This run uses the IHP SG13G2 PDK with a modified .lib file. The gates' delay, capacitance and power values were changed, so the results differ from those of the original IHP SG13G2. The other PDK files (.lef, .gds, wire RC) are unchanged.

==> src/rtl/md_unit_if.sv <==
// Bundle of the EX-stage mul/div request signals and the HI/LO result side.
// The pipeline drives the master side and md_unit sits on the slave side.
interface md_if;
    logic        Start;
    logic [2:0]  MDUOp;
    logic [31:0] A;
    logic [31:0] B;
    logic        Flush;
    logic        Busy;
    logic        Stall;
    logic        Done;
    logic [31:0] HI;
    logic [31:0] LO;

    modport master (
        output Start, MDUOp, A, B, Flush,
        input  Busy, Stall, Done, HI, LO
    );

    modport slave (
        input  Start, MDUOp, A, B, Flush,
        output Busy, Stall, Done, HI, LO
    );
endinterface

==> src/rtl/md_unit.sv <==
// Iterative 32-bit multiply/divide unit owning the architectural HI/LO registers.
// Runs on operand magnitudes, one shift-add or shift-subtract step per cycle, with signs applied in FIX.
module md_unit #(
    parameter int ITER = 32
) (
    input  logic clk,
    input  logic rstn,
    md_if.slave  mdu
);
    localparam logic [2:0] OP_MULT  = 3'b001;
    localparam logic [2:0] OP_MULTU = 3'b010;
    localparam logic [2:0] OP_DIV   = 3'b011;
    localparam logic [2:0] OP_DIVU  = 3'b100;
    localparam logic [2:0] OP_MTHI  = 3'b101;
    localparam logic [2:0] OP_MTLO  = 3'b110;

    typedef enum logic [1:0] {S_IDLE, S_CALC, S_FIX} state_t;

    state_t      state_q, state_d;
    logic [5:0]  cnt_q, cnt_d;
    logic        done_q, done_d;
    logic [31:0] hi_q, hi_d;
    logic [31:0] lo_q, lo_d;

    logic        mul_q, neg_q, rneg_q, div0_q;
    logic [31:0] a_q, b_q;
    logic [63:0] acc_q;

    function automatic logic [31:0] cond_neg32(input logic [31:0] v, input logic neg);
        return neg ? (~v + 32'd1) : v;
    endfunction

    function automatic logic [63:0] cond_neg64(input logic [63:0] v, input logic neg);
        return neg ? (~v + 64'd1) : v;
    endfunction

    logic is_md, is_signed, accept, last_iter;

    assign is_md     = (mdu.MDUOp >= OP_MULT) && (mdu.MDUOp <= OP_DIVU);
    assign is_signed = (mdu.MDUOp == OP_MULT) || (mdu.MDUOp == OP_DIV);
    assign accept    = (state_q == S_IDLE) && mdu.Start && !mdu.Flush;
    assign last_iter = (cnt_q == 6'(ITER - 1));

    // acc_q holds {partial, multiplier} for multiply and {remainder, dividend/quotient} for divide
    logic [32:0] mul_sum;
    logic [63:0] mul_next;
    logic [32:0] div_shift;
    logic        div_ge;
    logic [31:0] div_sub;
    logic [63:0] div_next;
    logic [63:0] prod;
    logic [31:0] quo, rem;

    always_comb begin
        mul_sum   = {1'b0, acc_q[63:32]} + (acc_q[0] ? {1'b0, b_q} : 33'd0);
        mul_next  = {mul_sum, acc_q[31:1]};
        div_shift = {acc_q[63:32], acc_q[31]};
        div_ge    = div_shift >= {1'b0, b_q};
        div_sub   = div_shift[31:0] - b_q;
        div_next  = div_ge ? {div_sub, acc_q[30:0], 1'b1}
                           : {div_shift[31:0], acc_q[30:0], 1'b0};
        prod      = cond_neg64(acc_q, neg_q);
        quo       = div0_q ? 32'hFFFF_FFFF : cond_neg32(acc_q[31:0], neg_q);
        rem       = div0_q ? a_q : cond_neg32(acc_q[63:32], rneg_q);
    end

    always_ff @(posedge clk or negedge rstn) begin
        if (!rstn) begin
            state_q <= S_IDLE;
            cnt_q   <= '0;
        end else begin
            state_q <= state_d;
            cnt_q   <= cnt_d;
        end
    end

    always_comb begin
        state_d = state_q;
        unique case (state_q)
            S_IDLE:  if (accept && is_md) state_d = S_CALC;
            S_CALC: begin
                if (mdu.Flush)     state_d = S_IDLE;
                else if (last_iter) state_d = S_FIX;
            end
            S_FIX:   state_d = S_IDLE;
            default: state_d = S_IDLE;
        endcase
    end

    always_comb begin
        cnt_d  = '0;
        done_d = 1'b0;
        hi_d   = hi_q;
        lo_d   = lo_q;
        unique case (state_q)
            S_IDLE: begin
                if (accept && mdu.MDUOp == OP_MTHI) hi_d = mdu.A;
                if (accept && mdu.MDUOp == OP_MTLO) lo_d = mdu.A;
            end
            S_CALC: cnt_d = cnt_q + 6'd1;
            S_FIX: begin
                if (!mdu.Flush) begin
                    done_d = 1'b1;
                    if (mul_q) begin
                        hi_d = prod[63:32];
                        lo_d = prod[31:0];
                    end else begin
                        hi_d = rem;
                        lo_d = quo;
                    end
                end
            end
            default: cnt_d = '0;
        endcase
    end

    always_ff @(posedge clk or negedge rstn) begin
        if (!rstn) begin
            done_q <= 1'b0;
            hi_q   <= '0;
            lo_q   <= '0;
        end else begin
            done_q <= done_d;
            hi_q   <= hi_d;
            lo_q   <= lo_d;
        end
    end

    // Operand latch and iteration datapath carry no reset; they are only read after a Start.
    always_ff @(posedge clk) begin
        if (accept && is_md) begin
            mul_q  <= (mdu.MDUOp == OP_MULT) || (mdu.MDUOp == OP_MULTU);
            neg_q  <= is_signed & (mdu.A[31] ^ mdu.B[31]);
            rneg_q <= is_signed & mdu.A[31];
            div0_q <= (mdu.B == 32'd0);
            a_q    <= mdu.A;
            b_q    <= cond_neg32(mdu.B, is_signed & mdu.B[31]);
            acc_q  <= {32'd0, cond_neg32(mdu.A, is_signed & mdu.A[31])};
        end else if (state_q == S_CALC) begin
            acc_q  <= mul_q ? mul_next : div_next;
        end
    end

    assign mdu.Busy  = (state_q != S_IDLE);
    assign mdu.Stall = mdu.Busy | (mdu.Start & is_md);
    assign mdu.Done  = done_q;
    assign mdu.HI    = hi_q;
    assign mdu.LO    = lo_q;
endmodule

==> src/flat_wrapper.sv <==
// flat-port wrapper written by rule: the top's interface ports become plain ports
module md_unit_flat 
#(
    parameter int ITER = 32
)
  (clk, rstn, mdu_Start, mdu_MDUOp, mdu_A, mdu_B, mdu_Flush, mdu_Busy, mdu_Stall, mdu_Done, mdu_HI, mdu_LO);
  md_if mdu_i ();
  input  logic clk;
  input  logic rstn;
  input wire logic [$bits(mdu_i.Start)-1:0] mdu_Start;
  input wire logic [$bits(mdu_i.MDUOp)-1:0] mdu_MDUOp;
  input wire logic [$bits(mdu_i.A)-1:0] mdu_A;
  input wire logic [$bits(mdu_i.B)-1:0] mdu_B;
  input wire logic [$bits(mdu_i.Flush)-1:0] mdu_Flush;
  output wire logic [$bits(mdu_i.Busy)-1:0] mdu_Busy;
  output wire logic [$bits(mdu_i.Stall)-1:0] mdu_Stall;
  output wire logic [$bits(mdu_i.Done)-1:0] mdu_Done;
  output wire logic [$bits(mdu_i.HI)-1:0] mdu_HI;
  output wire logic [$bits(mdu_i.LO)-1:0] mdu_LO;
  assign mdu_i.Start = mdu_Start;
  assign mdu_i.MDUOp = mdu_MDUOp;
  assign mdu_i.A = mdu_A;
  assign mdu_i.B = mdu_B;
  assign mdu_i.Flush = mdu_Flush;
  assign mdu_Busy = mdu_i.Busy;
  assign mdu_Stall = mdu_i.Stall;
  assign mdu_Done = mdu_i.Done;
  assign mdu_HI = mdu_i.HI;
  assign mdu_LO = mdu_i.LO;
  md_unit #(.ITER(ITER)) u_core (.clk(clk), .rstn(rstn), .mdu(mdu_i));
endmodule
==> config.mk <==
export PLATFORM = ihp-sg13g2
export DESIGN_NAME = md_unit_flat
export DESIGN_NICKNAME = d
export VERILOG_FILES = /design/src/rtl/md_unit_if.sv /design/src/rtl/md_unit.sv /design/src/flat_wrapper.sv
export SDC_FILE = /design/constraint.sdc
export NUM_CORES = 1
export LEC_CHECK = 0
export BUFFER_PORTS_ARGS = -buffer_cell sg13g2_buf_2
export CORE_UTILIZATION = 65
export CTS_CLUSTER_DIAMETER = 150
export CTS_CLUSTER_SIZE = 5
export DETAILED_ROUTE_END_ITERATION = 7
export LIB_FILES = /design/modified/sg13g2_stdcell_typ_1p20V_25C.lib
export PLACE_DENSITY = 0.86
export SYNTH_ARGS = -nofsm -noshare
export SYNTH_HDL_FRONTEND = slang
export SYNTH_SLANG_ARGS = --single-unit
==> constraint.sdc <==
create_clock -name clk -period 4 [get_ports clk]
set_input_delay 0.2 -clock clk [delete_from_list [all_inputs] [get_ports clk]]
set_output_delay 0.2 -clock clk [all_outputs]
set_load 0.005 [all_outputs]
==> ihp-sg13g2_excerpts/config.mk <==
# Some lines of ihp-sg13g2/config.mk
# A value set with ?= is a default, which the design's own settings replace.
export DONT_USE_CELLS += \
sg13g2_lgcp_1 \
sg13g2_sighold \
sg13g2_slgcp_1 \
sg13g2_dfrbp_2
export IO_PLACER_V ?= Metal2
export IO_PLACER_H ?= Metal3
export CORE_MARGIN ?= 17.5
export PLACE_DENSITY ?= 0.65
export MIN_ROUTING_LAYER    ?= Metal2
export MAX_ROUTING_LAYER    ?= Metal5
==> ihp-sg13g2_excerpts/tech.lef <==
# Some lines of ihp-sg13g2/lef/sg13g2_tech.lef
LAYER Metal2
  TYPE ROUTING ;
  DIRECTION VERTICAL ;
  PITCH 0.48 ;
  WIDTH 0.20 ;
END Metal2
LAYER Metal3
  TYPE ROUTING ;
  DIRECTION HORIZONTAL ;
  PITCH 0.42 ;
  WIDTH 0.20 ;
END Metal3
LAYER Metal4
  TYPE ROUTING ;
  DIRECTION VERTICAL ;
  PITCH 0.48 ;
  WIDTH 0.20 ;
END Metal4
LAYER Metal5
  TYPE ROUTING ;
  DIRECTION HORIZONTAL ;
  PITCH 0.42 ;
  WIDTH 0.20 ;
END Metal5
# Some lines of ihp-sg13g2/lef/sg13g2_stdcell.lef
SITE CoreSite
  CLASS CORE ;
  SIZE 0.48 BY 3.78 ;
END CoreSite
==> ihp-sg13g2_excerpts/setRC.tcl <==
# Some lines of ihp-sg13g2/setRC.tcl
# Resistance in kohm and capacitance in pF, per um of wire. Final timing uses extracted values instead.
set_layer_rc -layer Metal2 -resistance 2.53519E-03 -capacitance 1.69121E-04
set_layer_rc -layer Metal3 -resistance 1.54329E-03 -capacitance 1.82832E-04
set_layer_rc -layer Metal4 -resistance 6.31424E-04 -capacitance 1.66454E-04
set_layer_rc -layer Metal5 -resistance 6.84051E-04 -capacitance 8.57431E-05
set_wire_rc -signal -resistance 2.07259E-03 -capacitance 1.73072E-04
set_wire_rc -clock -resistance 2.48603E-03 -capacitance 1.44812E-04
==> ihp-sg13g2_excerpts/modified/cells.lib <==
/* modified .lib: these are not the original PDK's values */
/* Excerpt of the modified library that the flow read. Cells: for some kinds of gate, the type with
   the most total area after synthesis (run 1). It also covers part of the worst setup path after
   synthesis (run 1). Some of that path's arcs have their delay table, with only the index points
   near the path's slews and loads. Of an arc's conditions, only those that set its delay on the
   path are kept. The other tables are samples, cut to their first index points. Everything else is
   left out. */
/* /design/modified/sg13g2_stdcell_typ_1p20V_25C.lib (modified) */
library (sg13g2_stdcell_typ_1p20V_25C) {
  delay_model : table_lookup;
  capacitive_load_unit (1,pf);
  leakage_power_unit : "1pW";
  time_unit : "1ns";
  voltage_unit : "1V";
  nom_voltage : 1.2;
  power_lut_template (POWER_7x7ds1) {
    variable_1 : input_transition_time;
    variable_2 : total_output_net_capacitance;
  }
  lu_table_template (TIMING_DELAY_7x7ds1) {
    variable_1 : input_net_transition;
    variable_2 : total_output_net_capacitance;
  }
  power_lut_template (passive_POWER_7x1ds1) {
    variable_1 : input_transition_time;
  }
  cell (sg13g2_a21oi_1) {
    area : 9.072;
    cell_leakage_power : 111.043;
    pin (Y) {
      direction : "output";
      function : "!((A1*A2)+B1)";
      max_capacitance : 0.3;
      timing () {
        related_pin : "A2";
        timing_sense : negative_unate;
        timing_type : combinational;
        cell_fall (TIMING_DELAY_7x7ds1) {
          index_1 ("0.0186, 0.0966");
          index_2 ("0.001, 0.0234");
          values ( \
            "0.0529089, 0.167274", \
            "0.0877555, 0.212455" \
          );
        }
      }
    }
    pin (A1) {
      direction : "input";
      capacitance : 0.00298378;
    }
    pin (A2) {
      direction : "input";
      capacitance : 0.003019;
    }
    pin (B1) {
      direction : "input";
      capacitance : 0.00284951;
    }
  }
  cell (sg13g2_and2_1) {
    area : 9.072;
    cell_leakage_power : 132.106;
    pin (X) {
      direction : "output";
      function : "(A*B)";
      max_capacitance : 0.3;
      timing () {
        related_pin : "A";
        timing_sense : positive_unate;
        timing_type : combinational;
        cell_rise (TIMING_DELAY_7x7ds1) {
          index_1 ("0.0186, 0.0966");
          index_2 ("0.001, 0.0234, 0.039");
          values ( \
            "0.0483972, 0.0986099, 0.130513", \
            "0.0718957, 0.122819, 0.154667" \
          );
        }
      }
    }
    pin (A) {
      direction : "input";
      capacitance : 0.00256799;
    }
    pin (B) {
      direction : "input";
      capacitance : 0.00256148;
    }
  }
  cell (sg13g2_buf_1) {
    area : 7.2576;
    cell_leakage_power : 105.904;
    pin (X) {
      direction : "output";
      function : "A";
      max_capacitance : 0.3;
    }
    pin (A) {
      direction : "input";
      capacitance : 0.00201442;
    }
  }
  cell (sg13g2_buf_8) {
    area : 23.5872;
    pin (X) {
      direction : "output";
      function : "A";
      max_capacitance : 2.4;
      timing () {
        related_pin : "A";
        timing_sense : positive_unate;
        timing_type : combinational;
        cell_fall (TIMING_DELAY_7x7ds1) {
          index_1 ("0.0186, 0.0966");
          index_2 ("0.001, 0.1872");
          values ( \
            "0.0737577, 0.150443", \
            "0.117232, 0.195333" \
          );
        }
      }
    }
    pin (A) {
      direction : "input";
      capacitance : 0.00762354;
    }
  }
  cell (sg13g2_dfrbpq_1) {
    area : 48.9888;
    cell_leakage_power : 423.728;
    pin (Q) {
      direction : "output";
      function : "IQ";
      max_capacitance : 0.3;
      timing () {
        related_pin : "CLK";
        timing_sense : non_unate;
        timing_type : rising_edge;
        cell_fall (TIMING_DELAY_7x7ds1) {
          index_1 ("0.0186, 0.0966");
          index_2 ("0.001, 0.0234");
          values ( \
            "0.132685, 0.179841", \
            "0.165029, 0.212294" \
          );
        }
      }
    }
    pin (CLK) {
      direction : "input";
      capacitance : 0.00279738;
      internal_power () {
        rise_power (passive_POWER_7x1ds1) {
          index_1 ("0.0186, 0.0966, 0.174");
          values ( \
            "0.00983165, 0.00948784, 0.00951134" \
          );
        }
      }
    }
    pin (D) {
      direction : "input";
      capacitance : 0.00143382;
    }
    pin (RESET_B) {
      direction : "input";
      capacitance : 0.00513753;
    }
    ff (IQ,IQN) {
      clear : "RESET_B'";
      clocked_on : "CLK";
      next_state : "D";
    }
  }
  cell (sg13g2_inv_1) {
    area : 5.4432;
    cell_leakage_power : 68.6735;
    pin (Y) {
      direction : "output";
      function : "!(A)";
      max_capacitance : 0.3;
      timing () {
        related_pin : "A";
        timing_sense : negative_unate;
        timing_type : combinational;
        cell_rise (TIMING_DELAY_7x7ds1) {
          index_1 ("0.0186, 0.0966, 0.174");
          index_2 ("0.001, 0.0234, 0.039");
          values ( \
            "0.0199478, 0.08235, 0.124293", \
            "0.0386384, 0.123558, 0.167172", \
            "0.0479755, 0.156199, 0.2049" \
          );
        }
      }
    }
    pin (A) {
      direction : "input";
      capacitance : 0.00326889;
    }
  }
  cell (sg13g2_mux2_1) {
    area : 18.144;
    cell_leakage_power : 182.291;
    pin (X) {
      direction : "output";
      function : "(!S*A0)+(S*A1)";
      max_capacitance : 0.3;
      timing () {
        related_pin : "A0";
        timing_sense : positive_unate;
        timing_type : combinational;
        cell_rise (TIMING_DELAY_7x7ds1) {
          index_1 ("0.0186, 0.0966, 0.174");
          index_2 ("0.001, 0.0234");
          values ( \
            "0.0824283, 0.156109", \
            "0.119481, 0.193509", \
            "0.144695, 0.219655" \
          );
        }
      }
    }
    pin (A0) {
      direction : "input";
      capacitance : 0.00222444;
    }
    pin (A1) {
      direction : "input";
      capacitance : 0.00230769;
    }
    pin (S) {
      direction : "input";
      capacitance : 0.00404025;
    }
  }
  cell (sg13g2_nand2_1) {
    area : 7.2576;
    cell_leakage_power : 81.2456;
    pin (Y) {
      direction : "output";
      function : "!(A*B)";
      max_capacitance : 0.3;
      internal_power () {
        related_pin : "B";
        rise_power (POWER_7x7ds1) {
          index_1 ("0.0186, 0.0966");
          index_2 ("0.001, 0.0234, 0.039");
          values ( \
            "0.00122762, 0.00132047, 0.00130493", \
            "0.00113161, 0.0012348, 0.00123807" \
          );
        }
      }
    }
    pin (A) {
      direction : "input";
      capacitance : 0.00227988;
    }
    pin (B) {
      direction : "input";
      capacitance : 0.00235271;
    }
  }
  cell (sg13g2_nand4_1) {
    area : 10.8864;
    pin (Y) {
      direction : "output";
      function : "!(A*B*C*D)";
      max_capacitance : 0.3;
      timing () {
        related_pin : "D";
        timing_sense : negative_unate;
        timing_type : combinational;
        cell_fall (TIMING_DELAY_7x7ds1) {
          index_1 ("0.0966, 0.174");
          index_2 ("0.001, 0.0234, 0.039");
          values ( \
            "0.132729, 0.353782, 0.503732", \
            "0.15433, 0.382392, 0.532998" \
          );
        }
      }
    }
    pin (A) {
      direction : "input";
      capacitance : 0.00226811;
    }
    pin (B) {
      direction : "input";
      capacitance : 0.00237817;
    }
    pin (C) {
      direction : "input";
      capacitance : 0.00239297;
    }
    pin (D) {
      direction : "input";
      capacitance : 0.00236948;
    }
  }
  cell (sg13g2_nor2_1) {
    area : 7.2576;
    cell_leakage_power : 72.1434;
    pin (Y) {
      direction : "output";
      function : "!(A+B)";
      max_capacitance : 0.3;
    }
    pin (A) {
      direction : "input";
      capacitance : 0.00282783;
    }
    pin (B) {
      direction : "input";
      capacitance : 0.00271473;
    }
  }
  cell (sg13g2_nor4_2) {
    area : 21.7728;
    pin (Y) {
      direction : "output";
      function : "!(A+B+C+D)";
      max_capacitance : 0.6;
      timing () {
        related_pin : "C";
        timing_sense : negative_unate;
        timing_type : combinational;
        cell_rise (TIMING_DELAY_7x7ds1) {
          index_1 ("0.0186, 0.0966, 0.174");
          index_2 ("0.001, 0.0468");
          values ( \
            "0.0741066, 0.29687", \
            "0.0932837, 0.318029", \
            "0.106175, 0.337703" \
          );
        }
      }
    }
    pin (A) {
      direction : "input";
      capacitance : 0.00535576;
    }
    pin (B) {
      direction : "input";
      capacitance : 0.00531696;
    }
    pin (C) {
      direction : "input";
      capacitance : 0.00527502;
    }
    pin (D) {
      direction : "input";
      capacitance : 0.00514659;
    }
  }
  cell (sg13g2_o21ai_1) {
    area : 9.072;
    cell_leakage_power : 134.238;
    pin (Y) {
      direction : "output";
      function : "!((A1+A2)*B1)";
      max_capacitance : 0.3;
      timing () {
        related_pin : "A2";
        timing_sense : negative_unate;
        timing_type : combinational;
        cell_rise (TIMING_DELAY_7x7ds1) {
          index_1 ("0.0186, 0.0966, 0.174");
          index_2 ("0.001, 0.0234");
          values ( \
            "0.068426, 0.253146", \
            "0.10284, 0.294831", \
            "0.126994, 0.33555" \
          );
        }
      }
      internal_power () {
        related_pin : "B1";
        rise_power (POWER_7x7ds1) {
          index_1 ("0.0186, 0.0966");
          index_2 ("0.001, 0.0234");
          values ( \
            "0.00100116, 0.00130476", \
            "0.000910496, 0.00116523" \
          );
        }
      }
    }
    pin (A1) {
      direction : "input";
      capacitance : 0.00387728;
    }
    pin (A2) {
      direction : "input";
      capacitance : 0.00384169;
    }
    pin (B1) {
      direction : "input";
      capacitance : 0.00369107;
    }
  }
  cell (sg13g2_or2_1) {
    area : 9.072;
    cell_leakage_power : 85.0223;
    pin (X) {
      direction : "output";
      function : "(A+B)";
      max_capacitance : 0.3;
    }
    pin (A) {
      direction : "input";
      capacitance : 0.00214781;
    }
    pin (B) {
      direction : "input";
      capacitance : 0.00199849;
    }
  }
  cell (sg13g2_or4_1) {
    area : 14.5152;
    pin (X) {
      direction : "output";
      function : "(A+B+C+D)";
      max_capacitance : 0.3;
      timing () {
        related_pin : "C";
        timing_sense : positive_unate;
        timing_type : combinational;
        cell_fall (TIMING_DELAY_7x7ds1) {
          index_1 ("0.0186, 0.0966, 0.174");
          index_2 ("0.001, 0.0234, 0.039");
          values ( \
            "0.141302, 0.214945, 0.250471", \
            "0.163085, 0.237272, 0.272653", \
            "0.181246, 0.256159, 0.291583" \
          );
        }
      }
    }
    pin (A) {
      direction : "input";
      capacitance : 0.00225143;
    }
    pin (B) {
      direction : "input";
      capacitance : 0.00217252;
    }
    pin (C) {
      direction : "input";
      capacitance : 0.00214402;
    }
    pin (D) {
      direction : "input";
      capacitance : 0.00207259;
    }
  }
  cell (sg13g2_tiehi) {
    area : 7.2576;
    cell_leakage_power : 48.1949;
    pin (L_HI) {
      direction : "output";
      function : "1";
    }
  }
  cell (sg13g2_xnor2_1) {
    area : 14.5152;
    cell_leakage_power : 112.965;
    pin (Y) {
      direction : "output";
      function : "!(A^B)";
      max_capacitance : 0.3;
      timing () {
        related_pin : "B";
        timing_sense : positive_unate;
        timing_type : combinational;
        when : "A";
        cell_rise (TIMING_DELAY_7x7ds1) {
          index_1 ("0.0966, 0.174");
          index_2 ("0.001, 0.0234");
          values ( \
            "0.0822714, 0.138303", \
            "0.0997768, 0.156541" \
          );
        }
      }
    }
    pin (A) {
      direction : "input";
      capacitance : 0.0059591;
    }
    pin (B) {
      direction : "input";
      capacitance : 0.00539361;
    }
  }
}
The following results are with the modified .lib, not the original.
Use of the excerpt's cells after synthesis (run 1)
{"cell_type": "dfrbpq_1", "n": 205, "area_um2": 10042.7}
{"cell_type": "o21ai_1", "n": 335, "area_um2": 3039.1}
{"cell_type": "nand2_1", "n": 313, "area_um2": 2271.6}
{"cell_type": "xnor2_1", "n": 149, "area_um2": 2162.8}
{"cell_type": "buf_1", "n": 254, "area_um2": 1843.4}
{"cell_type": "a21oi_1", "n": 167, "area_um2": 1515.0}
{"cell_type": "nor2_1", "n": 185, "area_um2": 1342.7}
{"cell_type": "inv_1", "n": 114, "area_um2": 620.5}
{"cell_type": "mux2_1", "n": 34, "area_um2": 616.9}
{"cell_type": "and2_1", "n": 41, "area_um2": 372.0}
{"cell_type": "nand4_1", "n": 33, "area_um2": 359.3}
{"cell_type": "buf_8", "n": 15, "area_um2": 353.8}
{"cell_type": "or2_1", "n": 34, "area_um2": 308.4}
{"cell_type": "or4_1", "n": 11, "area_um2": 159.7}
{"cell_type": "nor4_2", "n": 4, "area_um2": 87.1}
{"cell_type": "tiehi", "n": 1, "area_um2": 7.3}
{"cell_type": "types not in the excerpt (21)", "n": 710, "area_um2": 7976.0}
{"cell_type": "total", "n": 2605, "area_um2": 33078.2}

Cell delays on the worst setup path before layout (run 1)
Ideal clock, no wire load.
{"block": "synth_path_start", "path_kind": "flip-flop to flip-flop", "launch_clock_arrival_ns": 0.0000}
{"cell_type": "dfrbpq_1", "pins": "CLK->Q", "edges": "rise->fall", "in_slew_ns": 0.0000, "load_pF": 0.0075, "cell_delay_ns": 0.1386}
{"cell_type": "buf_8", "pins": "A->X", "edges": "fall->fall", "in_slew_ns": 0.0285, "load_pF": 0.0190, "cell_delay_ns": 0.0867}
{"cell_type": "or4_1", "pins": "B->X", "edges": "fall->fall", "in_slew_ns": 0.0270, "load_pF": 0.0032, "cell_delay_ns": 0.1637}
{"cell_type": "buf_4", "pins": "A->X", "edges": "fall->fall", "in_slew_ns": 0.0362, "load_pF": 0.0138, "cell_delay_ns": 0.0933}
{"cell_type": "nor4_2", "pins": "C->Y", "edges": "fall->rise", "in_slew_ns": 0.0307, "load_pF": 0.0077, "cell_delay_ns": 0.1097}
{"cell_type": "nand4_1", "pins": "D->Y", "edges": "rise->fall", "in_slew_ns": 0.1037, "load_pF": 0.0032, "cell_delay_ns": 0.1560}
{"cell_type": "buf_4", "pins": "A->X", "edges": "fall->fall", "in_slew_ns": 0.0960, "load_pF": 0.0100, "cell_delay_ns": 0.1239}
{"cell_type": "or4_1", "pins": "C->X", "edges": "fall->fall", "in_slew_ns": 0.0299, "load_pF": 0.0032, "cell_delay_ns": 0.1516}
{"cell_type": "buf_4", "pins": "A->X", "edges": "fall->fall", "in_slew_ns": 0.0362, "load_pF": 0.0096, "cell_delay_ns": 0.0900}
{"cell_type": "nand2b_1", "pins": "A_N->Y", "edges": "fall->fall", "in_slew_ns": 0.0273, "load_pF": 0.0023, "cell_delay_ns": 0.0876}
{"cell_type": "buf_2", "pins": "A->X", "edges": "fall->fall", "in_slew_ns": 0.0437, "load_pF": 0.0118, "cell_delay_ns": 0.1022}
{"cell_type": "or3_1", "pins": "B->X", "edges": "fall->fall", "in_slew_ns": 0.0376, "load_pF": 0.0032, "cell_delay_ns": 0.1209}
{"cell_type": "buf_4", "pins": "A->X", "edges": "fall->fall", "in_slew_ns": 0.0298, "load_pF": 0.0250, "cell_delay_ns": 0.0989}
{"cell_type": "or3_1", "pins": "B->X", "edges": "fall->fall", "in_slew_ns": 0.0400, "load_pF": 0.0032, "cell_delay_ns": 0.1216}
{"cell_type": "buf_4", "pins": "A->X", "edges": "fall->fall", "in_slew_ns": 0.0299, "load_pF": 0.0179, "cell_delay_ns": 0.0931}
{"cell_type": "or2_1", "pins": "A->X", "edges": "fall->fall", "in_slew_ns": 0.0340, "load_pF": 0.0032, "cell_delay_ns": 0.0890}
{"cell_type": "buf_4", "pins": "A->X", "edges": "fall->fall", "in_slew_ns": 0.0243, "load_pF": 0.0095, "cell_delay_ns": 0.0832}
{"cell_type": "o21ai_1", "pins": "A2->Y", "edges": "fall->rise", "in_slew_ns": 0.0267, "load_pF": 0.0054, "cell_delay_ns": 0.1086}
{"cell_type": "xnor2_1", "pins": "B->Y", "edges": "rise->rise", "in_slew_ns": 0.1093, "load_pF": 0.0031, "cell_delay_ns": 0.0903}
{"cell_type": "a21oi_1", "pins": "A2->Y", "edges": "rise->fall", "in_slew_ns": 0.0577, "load_pF": 0.0029, "cell_delay_ns": 0.0805}
{"cell_type": "a221oi_1", "pins": "B1->Y", "edges": "fall->rise", "in_slew_ns": 0.0547, "load_pF": 0.0014, "cell_delay_ns": 0.1350}
{"block": "synth_capture", "t_arrival_ns": 2.3244, "t_required_ns": 3.8742, "path_slack_ns": 1.5498}

The following results are with the modified .lib, not the original.
==> results_tabular.tex, run 1 <==
\begin{tabular}{lr}
\hline
Metric & Value \\
\hline
\multicolumn{2}{l}{\textbf{Run status}} \\
Status & finished clean \\
\multicolumn{2}{l}{\textbf{Power}} \\
Seq pwr share & 36.4\% \\
Pleak & 940.0 nW \\
Switching power & between 3 and 4 mW \\
Power density of the placed cells & 268.5 nW/um\^{}2 \\
Internal & 6.191 mW \\
Clock Power Share & 26.9\% \\
Fraction of power spent switching nets & 36.52\% \\
IR Drop Worst-Case VDD & $\sim$5.4 mV \\
Power consumption & 9.754 mW \\
Combinational group share of total power & 36.6\% \\
\multicolumn{2}{l}{\textbf{Timing}} \\
Max-fanout violation count & 0 \\
Worst slew pin tran & 0.6056 ns \\
Fin crit period & 3.206 ns \\
Final period util & approximately four fifths \\
Finish-stage setup viols & 0 \\
Worst slew margin relative to its limit & 75.85\% \\
Final worst setup slack & 0.7942 ns \\
Setup total negative slack & 0 ns \\
RSZ-0062 raised after global routing & false \\
Largest clock skew in the final design & $\sim$0.022 ns \\
Max Clk Rate & approximately 310 MHz \\
Final number of hold-violating endpoints & 0 \\
Count of final max-slew check failures & 0 \\
\multicolumn{2}{l}{\textbf{Clock tree}} \\
Sinks on the clock net & about 200 \\
Clock buffer depth & 3 \\
Clock tree from TritonCTS & built \\
H-tree depth & 3 \\
Clock-pin slew on the worst setup and hold paths & $\sim$0.030 ns \\
Clock buffers created by TritonCTS & 50 \\
Post-CTS repair timing setup buffer count & 0 \\
Master cell of the clock root buffer & sg13g2\_buf\_8 \\
Clk Latency, worst-skew pair & roughly 0.38 ns \\
\multicolumn{2}{l}{\textbf{Synth}} \\
Post-synthesis cell count & 2,605 \\
Number of register bits inferred by synthesis & between 200 and 250 \\
Count of unique library cells instantiated by Yosys & 37 \\
Netlist area before placement & 33,080 sq um \\
Main synth FF type & sg13g2\_dfrbpq\_1 \\
Synth Warn \# & 1 \\
Sequential-to-total area share from yosys stat & 30.36\% \\
Mean area per synthesized cell & 12.70 sq um \\
\multicolumn{2}{l}{\textbf{Die}} \\
IO Pins & 138 \\
Number of tap cells inserted & 0 \\
Floorplan Core Area & 50,210 sq um \\
Total die area & around 68,000 sq um \\
Initial Utilization & 65.89\% \\
Row Count & 59 \\
Vertical die dimension & 260.6 um \\
Die span in x & 260.6 um \\
\multicolumn{2}{l}{\textbf{Worst setup path}} \\
Depth of the most critical reg-to-reg path & 14 \\
Launch point of the worst path & u\_core.acc\_q[0] \\
Sort of element at the end of the critical path & flop \\
Start-to-end type of the worst setup path & flop to flop \\
Crit path arrival time & 3.44 ns \\
Crit path capture & u\_core.mdu.HI[5] \\
Reg2reg setup slack & 0.79 ns \\
Startpoint class of the critical path & flop \\
Critical R2R Launch & u\_core.acc\_q[0] \\
Worst EP required & 4.23 ns \\
R2R Path End & u\_core.mdu.HI[5] \\
Largest fanout on the critical path & 8 \\
\multicolumn{2}{l}{\textbf{Cells and area}} \\
Final core utilization & 72.35\% \\
Proportion of layout cells with a drive suffix above 1 & 7.771\% \\
Area of the multi-input gates & about 19,000 sq um \\
Sequential Area & about 10,000 sq um \\
Area added between synthesis and finish & 9.812\% \\
Number of inserted diodes & 0 \\
Number of nets in the final layout & 2,884 \\
Filler instances & 2,384 \\
\multicolumn{2}{l}{\textbf{Route}} \\
Metal4 routed WL & roughly 9.2 mm \\
Number of search-and-repair iterations in the first detailed-routing pass & 5 \\
Routed wire length & between 80 and 90 mm \\
Vias & 19,808 \\
Highest signal layer in the routed design & Metal5 \\
WL per Instance & between 20 and 30 um \\
Metal3 WL & 33.80 mm \\
ANT nets after route & 0 \\
Vias per std cell & 7.029 \\
Remaining design rule violation count & 0 \\
Initial DRC count & approximately 2,400 \\
Metal2 Wirelength & approximately 37 mm \\
\multicolumn{2}{l}{\textbf{Placed design}} \\
Final RePlAce weighted congestion & between 0.5 and 0.6 \\
Detailed placer's ending HPWL & $\sim$63 mm \\
Number of buffers inserted by port buffering & 137 \\
Pre-CTS setup slack & 0.9419 ns \\
\multicolumn{2}{l}{\textbf{Flow run}} \\
Max Cap Viol & 0 \\
\multicolumn{2}{l}{\textbf{Global routing}} \\
Vias in the first global route & 18,451 \\
Global-route wire length before repair & 125.5 mm \\
Antenna violations before repair & 0 \\
Largest net degree at the start of global routing & 9 \\
Leftover overflow at the end of global routing & 0 \\
GRT Util Overall & 15.23\% \\
\multicolumn{2}{l}{\textbf{Min path}} \\
HP Class & input pin to async pin \\
\hline
\end{tabular}
## layer usage
metal,GRT usage [%],vias to the layer above
Metal4,1.640,51
Metal5,0.1010,-
Metal2,38.40,9023
Metal3,22.62,1448
Metal1,-,9286
## sequential cells by signal, summed over array words and instances (netlist names)
register         flops
u_core.mul_q         1
u_core.rneg_q        1
u_core.a_q          32
u_core.mdu.LO       32
u_core.state_q       2
u_core.b_q          32
u_core.mdu.HI       32
u_core.acc_q        64
u_core.mdu.Done      1
u_core.cnt_q         6
u_core.neg_q         1
u_core.div0_q        1
## layout make-up
cell class | instances | area share (%)
multi-input cells | 1926 | 52.97
flip-flops and latches | 205 | 27.65
repair buffers | 378 | 8.336
clock buffers | 57 | 6.578
tie cells | 132 | 2.637
inverters | 120 | 1.828
## synth_stat cells, drive strengths merged (9+ instances only)
cell / instances / area, sq um
nand2: 317 / 2315
dfrbpq: 205 / 10040
nand2b: 51 / 468.1
or2: 34 / 308.4
a21o: 64 / 812.9
mux2: 34 / 616.9
nor3: 69 / 633.2
nor4: 32 / 391.9
nand3b: 9 / 114.3
or4: 11 / 159.7
buf: 353 / 3123
nand3: 111 / 1007
inv: 120 / 664.1
a22oi: 51 / 553.3
or3: 18 / 228.6
and2: 41 / 372.0
nor2b: 47 / 426.4
and3: 11 / 139.7
a21oi: 170 / 1559
xor2: 57 / 827.4
o21ai: 335 / 3039
a221oi: 88 / 1277
xnor2: 149 / 2163
nand4: 33 / 359.3
nor2: 186 / 1354
## worst min path at each step
stage	to	cells after the start
final	u_core.mdu.LO[5]	1
after floorplan	u_core.mdu.HI[15]	2
after detailed placement	u_core.cnt_q[0]	1
after CTS	u_core.mdu.LO[5]	1
after global placement	u_core.cnt_q[0]	1
after global routing	u_core.mdu.LO[3]	1
## critical path, stage by stage (launching register included)
cell             delay (ns)
sg13g2_dfrbpq_1        0.22
sg13g2_or4_1           0.25
sg13g2_nor4_2          0.16
sg13g2_nand4_1         0.33
sg13g2_or4_1           0.28
sg13g2_nand2b_1        0.22
sg13g2_or3_1           0.25
sg13g2_or3_1           0.23
sg13g2_buf_1           0.22
sg13g2_buf_1           0.22
sg13g2_nor3_1          0.11
sg13g2_mux2_1          0.19
sg13g2_a22oi_1         0.13
sg13g2_o21ai_1         0.10
sg13g2_o21ai_1         0.14
## cell families after synthesis
group / count (synthesis) / share of synthesized area (%)
flops: 205 / 30.36
simple gates: 978 / 25.37
xor+xnor: 206 / 9.040
mux: 34 / 1.865
other cells: 1 / 0.02194
buf+inv: 473 / 11.45
compound gates: 708 / 21.89
## power groups by stage
stage / Sequential, mW / Combinational (mW) / Clock (mW)
floorplan: 3.28 / 2.96 / 0
global placement: 3.54 / 3.30 / 0
detailed placement: 3.56 / 3.43 / 0
CTS: 3.55 / 3.47 / 2.62
global route: 3.61 / 3.94 / 2.72
finish: 3.55 / 3.57 / 2.63
## cells in the final DEF (no fill, tap or decap), drive strengths merged, types with 9 or more instances in the layout
master	instances
a21o	64
a21oi	170
a221oi	88
a22oi	51
and2	41
and3	11
buf	432
dfrbpq	205
inv	120
mux2	34
nand2	317
nand2b	51
nand3	111
nand3b	9
nand4	33
nor2	186
nor2b	47
nor3	69
nor4	32
o21ai	335
or2	34
or3	18
or4	11
tiehi	132
xnor2	149
xor2	57
## repair_timing
action                    4_1_cts  5_1_grt
resized for setup               0        0
hold buffers                    3        0
hold endpoints to repair        3        0
## stage by stage
step                      hold slack (ns)  cells  area, sq um
after floorplan                    0.2446   2736        34030
after global placement             0.2416   2758        33890
after detailed placement           0.2498   2758        33890
after CTS                        0.006136   2818        36330
after global routing            0.0009751   2818        36330
final                             0.04227   2818        36330
(Power assumes the default switching activity.)
==> run 2: changes to the inputs <==
--- a/config.mk
+++ b/config.mk
@@ -5,13 +5,14 @@
 export SDC_FILE = /design/constraint.sdc
 export NUM_CORES = 1
 export LEC_CHECK = 0
+export ABC_AREA = 1
 export BUFFER_PORTS_ARGS = -buffer_cell sg13g2_buf_2
-export CORE_UTILIZATION = 65
+export CORE_UTILIZATION = 56
 export CTS_CLUSTER_DIAMETER = 150
 export CTS_CLUSTER_SIZE = 5
 export DETAILED_ROUTE_END_ITERATION = 7
 export LIB_FILES = /design/modified/sg13g2_stdcell_typ_1p20V_25C.lib
-export PLACE_DENSITY = 0.86
+export PLACE_DENSITY = 0.79
 export SYNTH_ARGS = -nofsm -noshare
 export SYNTH_HDL_FRONTEND = slang
 export SYNTH_SLANG_ARGS = --single-unit
==> constraint.sdc (replaced) <==
create_clock -name clk -period 2.7 [get_ports clk]
set_input_delay 0.135 -clock clk [delete_from_list [all_inputs] [get_ports clk]]
set_output_delay 0.135 -clock clk [all_outputs]
set_load 0.005 [all_outputs]
The following results are with the modified .lib, not the original.
==> results_tabular.tex, run 2 <==
\begin{tabular}{lr}
\hline
Metric & Value \\
\hline
\multicolumn{2}{l}{\textbf{Synth}} \\
Count of unique library cells instantiated by Yosys & 34 (was 37) \\
Post-synthesis cell count & 2,672 (was 2,605) \\
Synth top area cells & sg13g2\_dfrbpq\_1 (33\%), sg13g2\_nor2\_1 (16\%), sg13g2\_a21oi\_1 (9.7\%) (was sg13g2\_dfrbpq\_1 (30\%), sg13g2\_o21ai\_1 (9.2\%), sg13g2\_nand2\_1 (6.9\%)) \\
Yosys top cell area share & 32.63\% (was 30.36\%) \\
Top-count cell post-synth & sg13g2\_nor2\_1 (was sg13g2\_o21ai\_1) \\
Cell taking the most area after synthesis & sg13g2\_dfrbpq\_1 (unchanged) \\
Mean area per synthesized cell & 11.52 sq um (was 12.70 sq um) \\
Synth Warn \# & 1 (unchanged) \\
Sequential-to-total area share from yosys stat & 32.63\% (was 30.36\%) \\
Main synth FF type & sg13g2\_dfrbpq\_1 (unchanged) \\
Number of register bits inferred by synthesis & 205 (unchanged) \\
Netlist area before placement & 30,780 sq um (was 33,080 sq um) \\
Most numerous cell types in the synthesized netlist & sg13g2\_nor2\_1 (677), sg13g2\_inv\_1 (348), sg13g2\_a21oi\_1 (330) (was sg13g2\_o21ai\_1 (335), sg13g2\_nand2\_1 (313), sg13g2\_buf\_1 (254)) \\
\multicolumn{2}{l}{\textbf{Cells and area}} \\
Largest reg by FF count & u\_core.acc\_q (unchanged) \\
Area of the multi-input gates & 18,030 sq um (was 19,240 sq um) \\
Number of inserted diodes & 0 (unchanged) \\
Filler-free cell count of the finished design & 3,286 (was 2,818) \\
Most common cell after layout, fill and taps aside & sg13g2\_nor2\_1 (was sg13g2\_o21ai\_1) \\
Proportion of layout cells with a drive suffix above 1 & 16.68\% (was 7.771\%) \\
Area added between synthesis and finish & 27.96\% (was 9.812\%) \\
Filler instances & 2,487 (was 2,384) \\
Largest register FFs & 64 (unchanged) \\
Most frequent cells in the layout & sg13g2\_nor2\_1 (624), sg13g2\_buf\_1 (448), sg13g2\_inv\_1 (335) (was sg13g2\_o21ai\_1 (335), sg13g2\_nand2\_1 (313), sg13g2\_buf\_1 (233)) \\
Final core utilization & 73.08\% (was 72.35\%) \\
Number of nets in the final layout & 3,352 (was 2,884) \\
Final Cell Area & 39,390 sq um (was 36,330 sq um) \\
Sequential Area & 10,050 sq um (was 10,040 sq um) \\
\multicolumn{2}{l}{\textbf{Timing}} \\
Fin crit period & 3.070 ns (was 3.206 ns) \\
Worst-case hold slack & 0.03414 ns (was 0.04227 ns) \\
Largest clock skew in the final design & 0.01608 ns (was 0.02190 ns) \\
Final number of hold-violating endpoints & 0 (unchanged) \\
Worst slew margin relative to its limit & 80.52\% (was 75.85\%) \\
RSZ-0062 raised after global routing & true (was false) \\
Max Clk Rate & 325.8 MHz (was 311.9 MHz) \\
Worst slew pin tran & 0.4884 ns (was 0.6056 ns) \\
Max-fanout violation count & 0 (unchanged) \\
Finish-stage setup viols & 37 (was 0) \\
Final period util & 113.7\% (was 80.14\%) \\
Count of final max-slew check failures & 0 (unchanged) \\
Setup total negative slack & -9.519 ns (was 0 ns) \\
Final worst setup slack & -0.3696 ns (was 0.7942 ns) \\
\multicolumn{2}{l}{\textbf{Clock tree}} \\
Clock buffers created by TritonCTS & 50 (unchanged) \\
Sinks on the clock net & 205 (unchanged) \\
Clk Latency, worst-skew pair & 0.38 ns (about the same) \\
Clock buffer depth & 3 (unchanged) \\
H-tree depth & 3 (unchanged) \\
Clock tree from TritonCTS & built (unchanged) \\
Clock-pin slew on the worst setup and hold paths & 0.03 ns (about the same) \\
Master cell of the clock root buffer & sg13g2\_buf\_8 (unchanged) \\
\multicolumn{2}{l}{\textbf{Route}} \\
Number of search-and-repair iterations in the first detailed-routing pass & 7 (was 5) \\
Routed wire length & 80.41 mm (was 80.51 mm) \\
Remaining design rule violation count & 0 (unchanged) \\
Initial DRC count & 1,704 (was 2,399) \\
Vias & 20,040 (was 19,808) \\
ANT nets after route & 0 (unchanged) \\
WL per Instance & 24.47 um (was 28.57 um) \\
Vias per std cell & 6.099 (was 7.029) \\
\multicolumn{2}{l}{\textbf{Worst setup path}} \\
Most frequent CP cell & sg13g2\_nand2\_2 \\
Worst EP required & 2.95 ns (was 4.23 ns) \\
Sort of element at the end of the critical path & flop (unchanged) \\
Critical path's largest stage delay & 0.20 ns (was 0.33 ns) \\
Startpoint class of the critical path & flop (unchanged) \\
Start-to-end type of the worst setup path & flop to flop (unchanged) \\
Crit path arrival time & 3.32 ns (was 3.44 ns) \\
Largest fanout on the critical path & 8 (unchanged) \\
Cell at the slowest stage of the critical path & sg13g2\_nor3\_2 (was sg13g2\_nand4\_1) \\
\multicolumn{2}{l}{\textbf{Power}} \\
Internal & 10.32 mW (was 6.191 mW) \\
Power density of the placed cells & 421.5 nW/um\^{}2 (was 268.5 nW/um\^{}2) \\
Fraction of power spent switching nets & 37.83\% (was 36.52\%) \\
Combinational group share of total power & 42.4\% (was 36.6\%) \\
Switching power & 6.280 mW (was 3.562 mW) \\
Clock Power Share & 23.4\% (was 26.9\%) \\
IR Drop Worst-Case VDD & 9.963 mV (was 5.426 mV) \\
Pleak & 1020 nW (was 940.0 nW) \\
Seq pwr share & 34.2\% (was 36.4\%) \\
\multicolumn{2}{l}{\textbf{Run status}} \\
Violated checks & negative setup slack \\
Status & finished with violations (was finished clean) \\
\multicolumn{2}{l}{\textbf{Die}} \\
Total die area & 72,610 sq um (was 67,910 sq um) \\
Number of tap cells inserted & 0 (unchanged) \\
Vertical die dimension & 269.5 um (was 260.6 um) \\
IO Pins & 138 (unchanged) \\
Initial Utilization & 57.11\% (was 65.89\%) \\
Floorplan Core Area & 53,900 sq um (was 50,210 sq um) \\
Row Count & 61 (was 59) \\
Die span in x & 269.5 um (was 260.6 um) \\
\multicolumn{2}{l}{\textbf{Global routing}} \\
Global-route wire length before repair & 123.4 mm (was 125.5 mm) \\
Largest net degree at the start of global routing & 9 (unchanged) \\
GRT Util Overall & 13.97\% (was 15.23\%) \\
Leftover overflow at the end of global routing & 0 (unchanged) \\
Vias in the first global route & 18,646 (was 18,451) \\
Antenna violations before repair & 0 (unchanged) \\
\multicolumn{2}{l}{\textbf{Placed design}} \\
Detailed placer's ending HPWL & 59.26 mm (was 62.58 mm) \\
Final RePlAce weighted congestion & 0.5458 (was 0.5418) \\
Number of buffers inserted by port buffering & 137 (unchanged) \\
Total placed instance area & 34,220 sq um (was 33,890 sq um) \\
Placed Cells & 3,107 (was 2,758) \\
\multicolumn{2}{l}{\textbf{Min path}} \\
HP Class & input pin to flop (was input pin to async pin) \\
\multicolumn{2}{l}{\textbf{Flow run}} \\
Max Cap Viol & 0 (unchanged) \\
\hline
\end{tabular}
## run 2: metrics by stage
stage | worst slack, ns | total power, mW
4_1_cts | -0.1554 | 15.85
3_5_place_dp | -0.3724 | 11.72
2_1_floorplan | -0.2724 | 9.539
6_report | -0.3696 | 16.60
3_3_place_gp | -0.3246 | 11.47
5_1_grt | -0.5571 | 17.57
## run 2: repair_timing
action / CTS / global route
endpoints found under the setup margin: 66 / 81
hold buffers: 47 / 1
hold endpoints to repair: 50 / 2
cloned: 0 / 0
setup buffers: 68 / 36
pin swaps: 8 / 53
gates resized for setup: 83 / 182
## run 2: routing by layer
layer | vias to the layer above | global-route usage, % | wire length, um
Metal1 | 9763 | - | -
Metal2 | 8986 | 36.64 | 40630
Metal3 | 1264 | 20.04 | 31830
Metal4 | 27 | 1.005 | 7865
Metal5 | - | 0.02372 | 88
## run 2: logic make-up after synthesis
logic type      share of synthesized area, %
mux                                   0.1179
buf+inv                                12.94
simple gates                           34.63
flops                                  32.63
other cells                          0.02358
xor+xnor                               4.763
compound gates                         14.90
## run 2: worst paths after layout
| kind | end | depth (start not counted) | startpoint | slack, ns |
|---|---|---|---|---|
| setup reg to reg | u_core.mdu.HI[14] | 35 | u_core.acc_q[0] | -0.37 |
| min in group asynchronous | u_core.mdu.HI[18] | 2 | rstn | 0.44 |
| hold / removal | u_core.a_q[23] | 3 | mdu_A[23] | 0.03 |
| hold reg to reg | u_core.cnt_q[0] | 1 | u_core.cnt_q[0] | 0.23 |
| setup / recovery | u_core.mdu.HI[14] | 35 | u_core.acc_q[0] | -0.37 |
| max in group asynchronous | u_core.mdu.HI[20] | 5 | rstn | 1.38 |
## run 2: power by group through the flow
stage | Clock (mW) | Sequential (mW) | Combinational [mW]
after floorplan | 0 | 5.22 | 4.31
final | 3.88 | 5.68 | 7.04
after CTS | 3.85 | 5.65 | 6.34
after global routing | 3.99 | 5.78 | 7.80
after detailed placement | 0 | 5.67 | 6.04
after global placement | 0 | 5.64 | 5.83
## run 2: worst max-delay path: cells and delay by family, from the launching register on
family	cells	cell delay (ns)
buffers and inverters	3	0.34
AND/OR/NAND/NOR	29	2.24
flip-flops	1	0.16
AO/OA/AOI/OAI	3	0.22
## run 2: area by class of cell
class / instances / share of cell area (%)
multi-input cells: 1862 / 45.78
tie cells: 132 / 2.432
clock buffers: 57 / 6.067
flip-flops and latches: 205 / 25.52
repair buffers: 678 / 15.23
inverters: 352 / 4.970
==> run 3: changes to the inputs <==
==> constraint.sdc (replaced) <==
create_clock -name clk -period 2.75 [get_ports clk]
set_input_delay 0.1375 -clock clk [delete_from_list [all_inputs] [get_ports clk]]
set_output_delay 0.1375 -clock clk [all_outputs]
set_load 0.005 [all_outputs]
The following results are with the modified .lib, not the original.
==> results_tabular.tex, run 3 (synthesis gave the netlist of run 2 again) <==
\begin{tabular}{lr}
\hline
Metric & Value \\
\hline
\multicolumn{2}{l}{\textbf{Timing}} \\
Largest clock skew in the final design & 0.01894 ns (was 0.01608 ns) \\
Final worst setup slack & -0.4617 ns (was -0.3696 ns) \\
Setup total negative slack & -13.95 ns (was -9.519 ns) \\
Worst-case hold slack & 0.02936 ns (was 0.03414 ns) \\
RSZ-0062 raised after global routing & true (unchanged) \\
Count of final max-slew check failures & 0 (unchanged) \\
Max-fanout violation count & 0 (unchanged) \\
Worst slew pin tran & 0.5242 ns (was 0.4884 ns) \\
Max Clk Rate & 311.4 MHz (was 325.8 MHz) \\
Fin crit period & 3.212 ns (was 3.070 ns) \\
Final number of hold-violating endpoints & 0 (unchanged) \\
Final period util & 116.8\% (was 113.7\%) \\
Finish-stage setup viols & 39 (was 37) \\
Worst slew margin relative to its limit & 79.10\% (was 80.52\%) \\
\multicolumn{2}{l}{\textbf{Placed design}} \\
Detailed placer's ending HPWL & 59.70 mm (was 59.26 mm) \\
Pre-CTS setup slack & -0.3521 ns (was -0.3724 ns) \\
Final RePlAce weighted congestion & 0.5318 (was 0.5458) \\
Number of buffers inserted by port buffering & 137 (unchanged) \\
Total placed instance area & 34,120 sq um (was 34,220 sq um) \\
Placed Cells & 3,090 (was 3,107) \\
\multicolumn{2}{l}{\textbf{Die}} \\
Vertical die dimension & 269.5 um (unchanged) \\
Row Count & 61 (unchanged) \\
IO Pins & 138 (unchanged) \\
Total die area & 72,610 sq um (unchanged) \\
Die span in x & 269.5 um (unchanged) \\
Initial Utilization & 57.11\% (unchanged) \\
Floorplan Core Area & 53,900 sq um (unchanged) \\
Number of tap cells inserted & 0 (unchanged) \\
\multicolumn{2}{l}{\textbf{Global routing}} \\
Vias in the first global route & 19,051 (was 18,646) \\
GRT Util Overall & 14.17\% (was 13.97\%) \\
Global-route wire length before repair & 125.5 mm (was 123.4 mm) \\
Largest net degree at the start of global routing & 9 (unchanged) \\
Antenna violations before repair & 0 (unchanged) \\
Leftover overflow at the end of global routing & 0 (unchanged) \\
\multicolumn{2}{l}{\textbf{Clock tree}} \\
Clock tree from TritonCTS & built (unchanged) \\
Master cell of the clock root buffer & sg13g2\_buf\_8 (unchanged) \\
Sinks on the clock net & 205 (unchanged) \\
H-tree depth & 3 (unchanged) \\
Clk Latency, worst-skew pair & 0.38 ns (about the same) \\
Clock-pin slew on the worst setup and hold paths & 0.03 ns (about the same) \\
Clock buffer depth & 3 (unchanged) \\
Clock buffers created by TritonCTS & 50 (unchanged) \\
\multicolumn{2}{l}{\textbf{Cells and area}} \\
Final core utilization & 73.57\% (was 73.08\%) \\
Largest reg by FF count & u\_core.acc\_q (unchanged) \\
Largest register FFs & 64 (unchanged) \\
Filler-free cell count of the finished design & 3,306 (was 3,286) \\
Most frequent cells in the layout & sg13g2\_nor2\_1 (632), sg13g2\_buf\_1 (464), sg13g2\_inv\_1 (336) (was sg13g2\_nor2\_1 (624), sg13g2\_buf\_1 (448), sg13g2\_inv\_1 (335)) \\
Most common cell after layout, fill and taps aside & sg13g2\_nor2\_1 (unchanged) \\
Area added between synthesis and finish & 28.81\% (was 27.96\%) \\
Number of inserted diodes & 0 (unchanged) \\
Final Cell Area & 39,650 sq um (was 39,390 sq um) \\
Number of nets in the final layout & 3,372 (was 3,352) \\
Proportion of layout cells with a drive suffix above 1 & 17.33\% (was 16.68\%) \\
\multicolumn{2}{l}{\textbf{Power}} \\
Power consumption & 16.46 mW (was 16.60 mW) \\
Pleak & 1006 nW (was 1020 nW) \\
Power density of the placed cells & 415.1 nW/um\^{}2 (was 421.5 nW/um\^{}2) \\
IR Drop Worst-Case VDD & 7.286 mV (was 9.963 mV) \\
\multicolumn{2}{l}{\textbf{Worst setup path}} \\
Critical path's largest stage delay & 0.16 ns (was 0.20 ns) \\
Worst EP required & 3.00 ns (was 2.95 ns) \\
Sort of element at the end of the critical path & flop (unchanged) \\
Reg2reg setup slack & -0.46 ns (was -0.37 ns) \\
Crit path arrival time & 3.46 ns (was 3.32 ns) \\
Largest fanout on the critical path & 5 (was 8) \\
Startpoint class of the critical path & flop (unchanged) \\
Most frequent CP cell & sg13g2\_nand2\_2 (unchanged) \\
Start-to-end type of the worst setup path & flop to flop (unchanged) \\
Cell at the slowest stage of the critical path & sg13g2\_dfrbpq\_1 (was sg13g2\_nor3\_2) \\
\multicolumn{2}{l}{\textbf{Route}} \\
Routed wire length & 81.84 mm (was 80.41 mm) \\
ANT nets after route & 0 (unchanged) \\
WL per Instance & 24.75 um (was 24.47 um) \\
Vias & 20,283 (was 20,040) \\
Vias per std cell & 6.135 (was 6.099) \\
Number of search-and-repair iterations in the first detailed-routing pass & 5 (was 7) \\
Remaining design rule violation count & 0 (unchanged) \\
Initial DRC count & 1,541 (was 1,704) \\
\multicolumn{2}{l}{\textbf{Run status}} \\
Status & finished with violations (unchanged) \\
Violated checks & negative setup slack (unchanged) \\
\multicolumn{2}{l}{\textbf{Min path}} \\
HP Class & input pin to async pin (was input pin to flop) \\
\multicolumn{2}{l}{\textbf{Flow run}} \\
Max Cap Viol & 0 (unchanged) \\
\hline
\end{tabular}
-- run 3: cell types whose count changed in the layout (fill, tap and decap cells not counted), moves of 7 or more --
cell            delta
sg13g2_a21oi_1    -20
sg13g2_a21oi_2    +20
sg13g2_buf_1      +16
sg13g2_buf_2       +8
sg13g2_nor2_1      +8
sg13g2_nor2_2      -8
sg13g2_nor3_1      -7
sg13g2_nor3_2      +7
-- run 3: layer usage --
layer	track usage (%)	wire length [um]
Metal5	0.02847	201
Metal4	1.076	8130
Metal2	36.85	41200
Metal3	20.50	32300
-- run 3: path summary, 6_finish.rpt --
| kind | startpoint | end | cells after the start |
|---|---|---|---|
| max | u_core.acc_q[2] | u_core.mdu.HI[5] | 36 |
| min | rstn | u_core.mdu.LO[24] | 1 |
| max reg2reg | u_core.acc_q[2] | u_core.mdu.HI[5] | 36 |
| min reg2reg | u_core.cnt_q[0] | u_core.cnt_q[0] | 1 |
| max in group asynchronous | rstn | u_core.mdu.HI[9] | 4 |
| min in group clk | mdu_A[20] | u_core.acc_q[20] | 2 |
-- run 3: area by class of cell --
cell class	instances	area, sq um
Clock buffer	57	2390
Inverter	352	1949
Multi-Input combinational cell	1862	18160
Timing Repair Buffer	698	6144
Tie cell	132	958.0
Sequential cell	205	10050
Fill cell	2513	14250
-- run 3: repair_timing --
action                                 4_1_cts  5_1_grt
hold buffers                                45        1
setup buffers                              125       44
setup endpoints to repair                   66       85
endpoints found under the hold margin       46        1
resized for setup                           71      217
pin swaps                                   16       64
-- run 3: worst max-delay path: cells and delay by family, from the launching register on --
kind                   cells  cell delay [ns]
buffers and inverters      4             0.38
XOR/XNOR                   1             0.09
flip-flops                 1             0.16
AND/OR/NAND/NOR           28             2.18
AO/OA/AOI/OAI              3             0.26
-- run 3: power by group --
part	total (mW)	switching (mW)	internal [mW]
Clock	3.82	1.13	2.69
Combinational	7.07	4.48	2.58
Sequential	5.57	0.669	4.90
Total	16.5	6.28	10.2
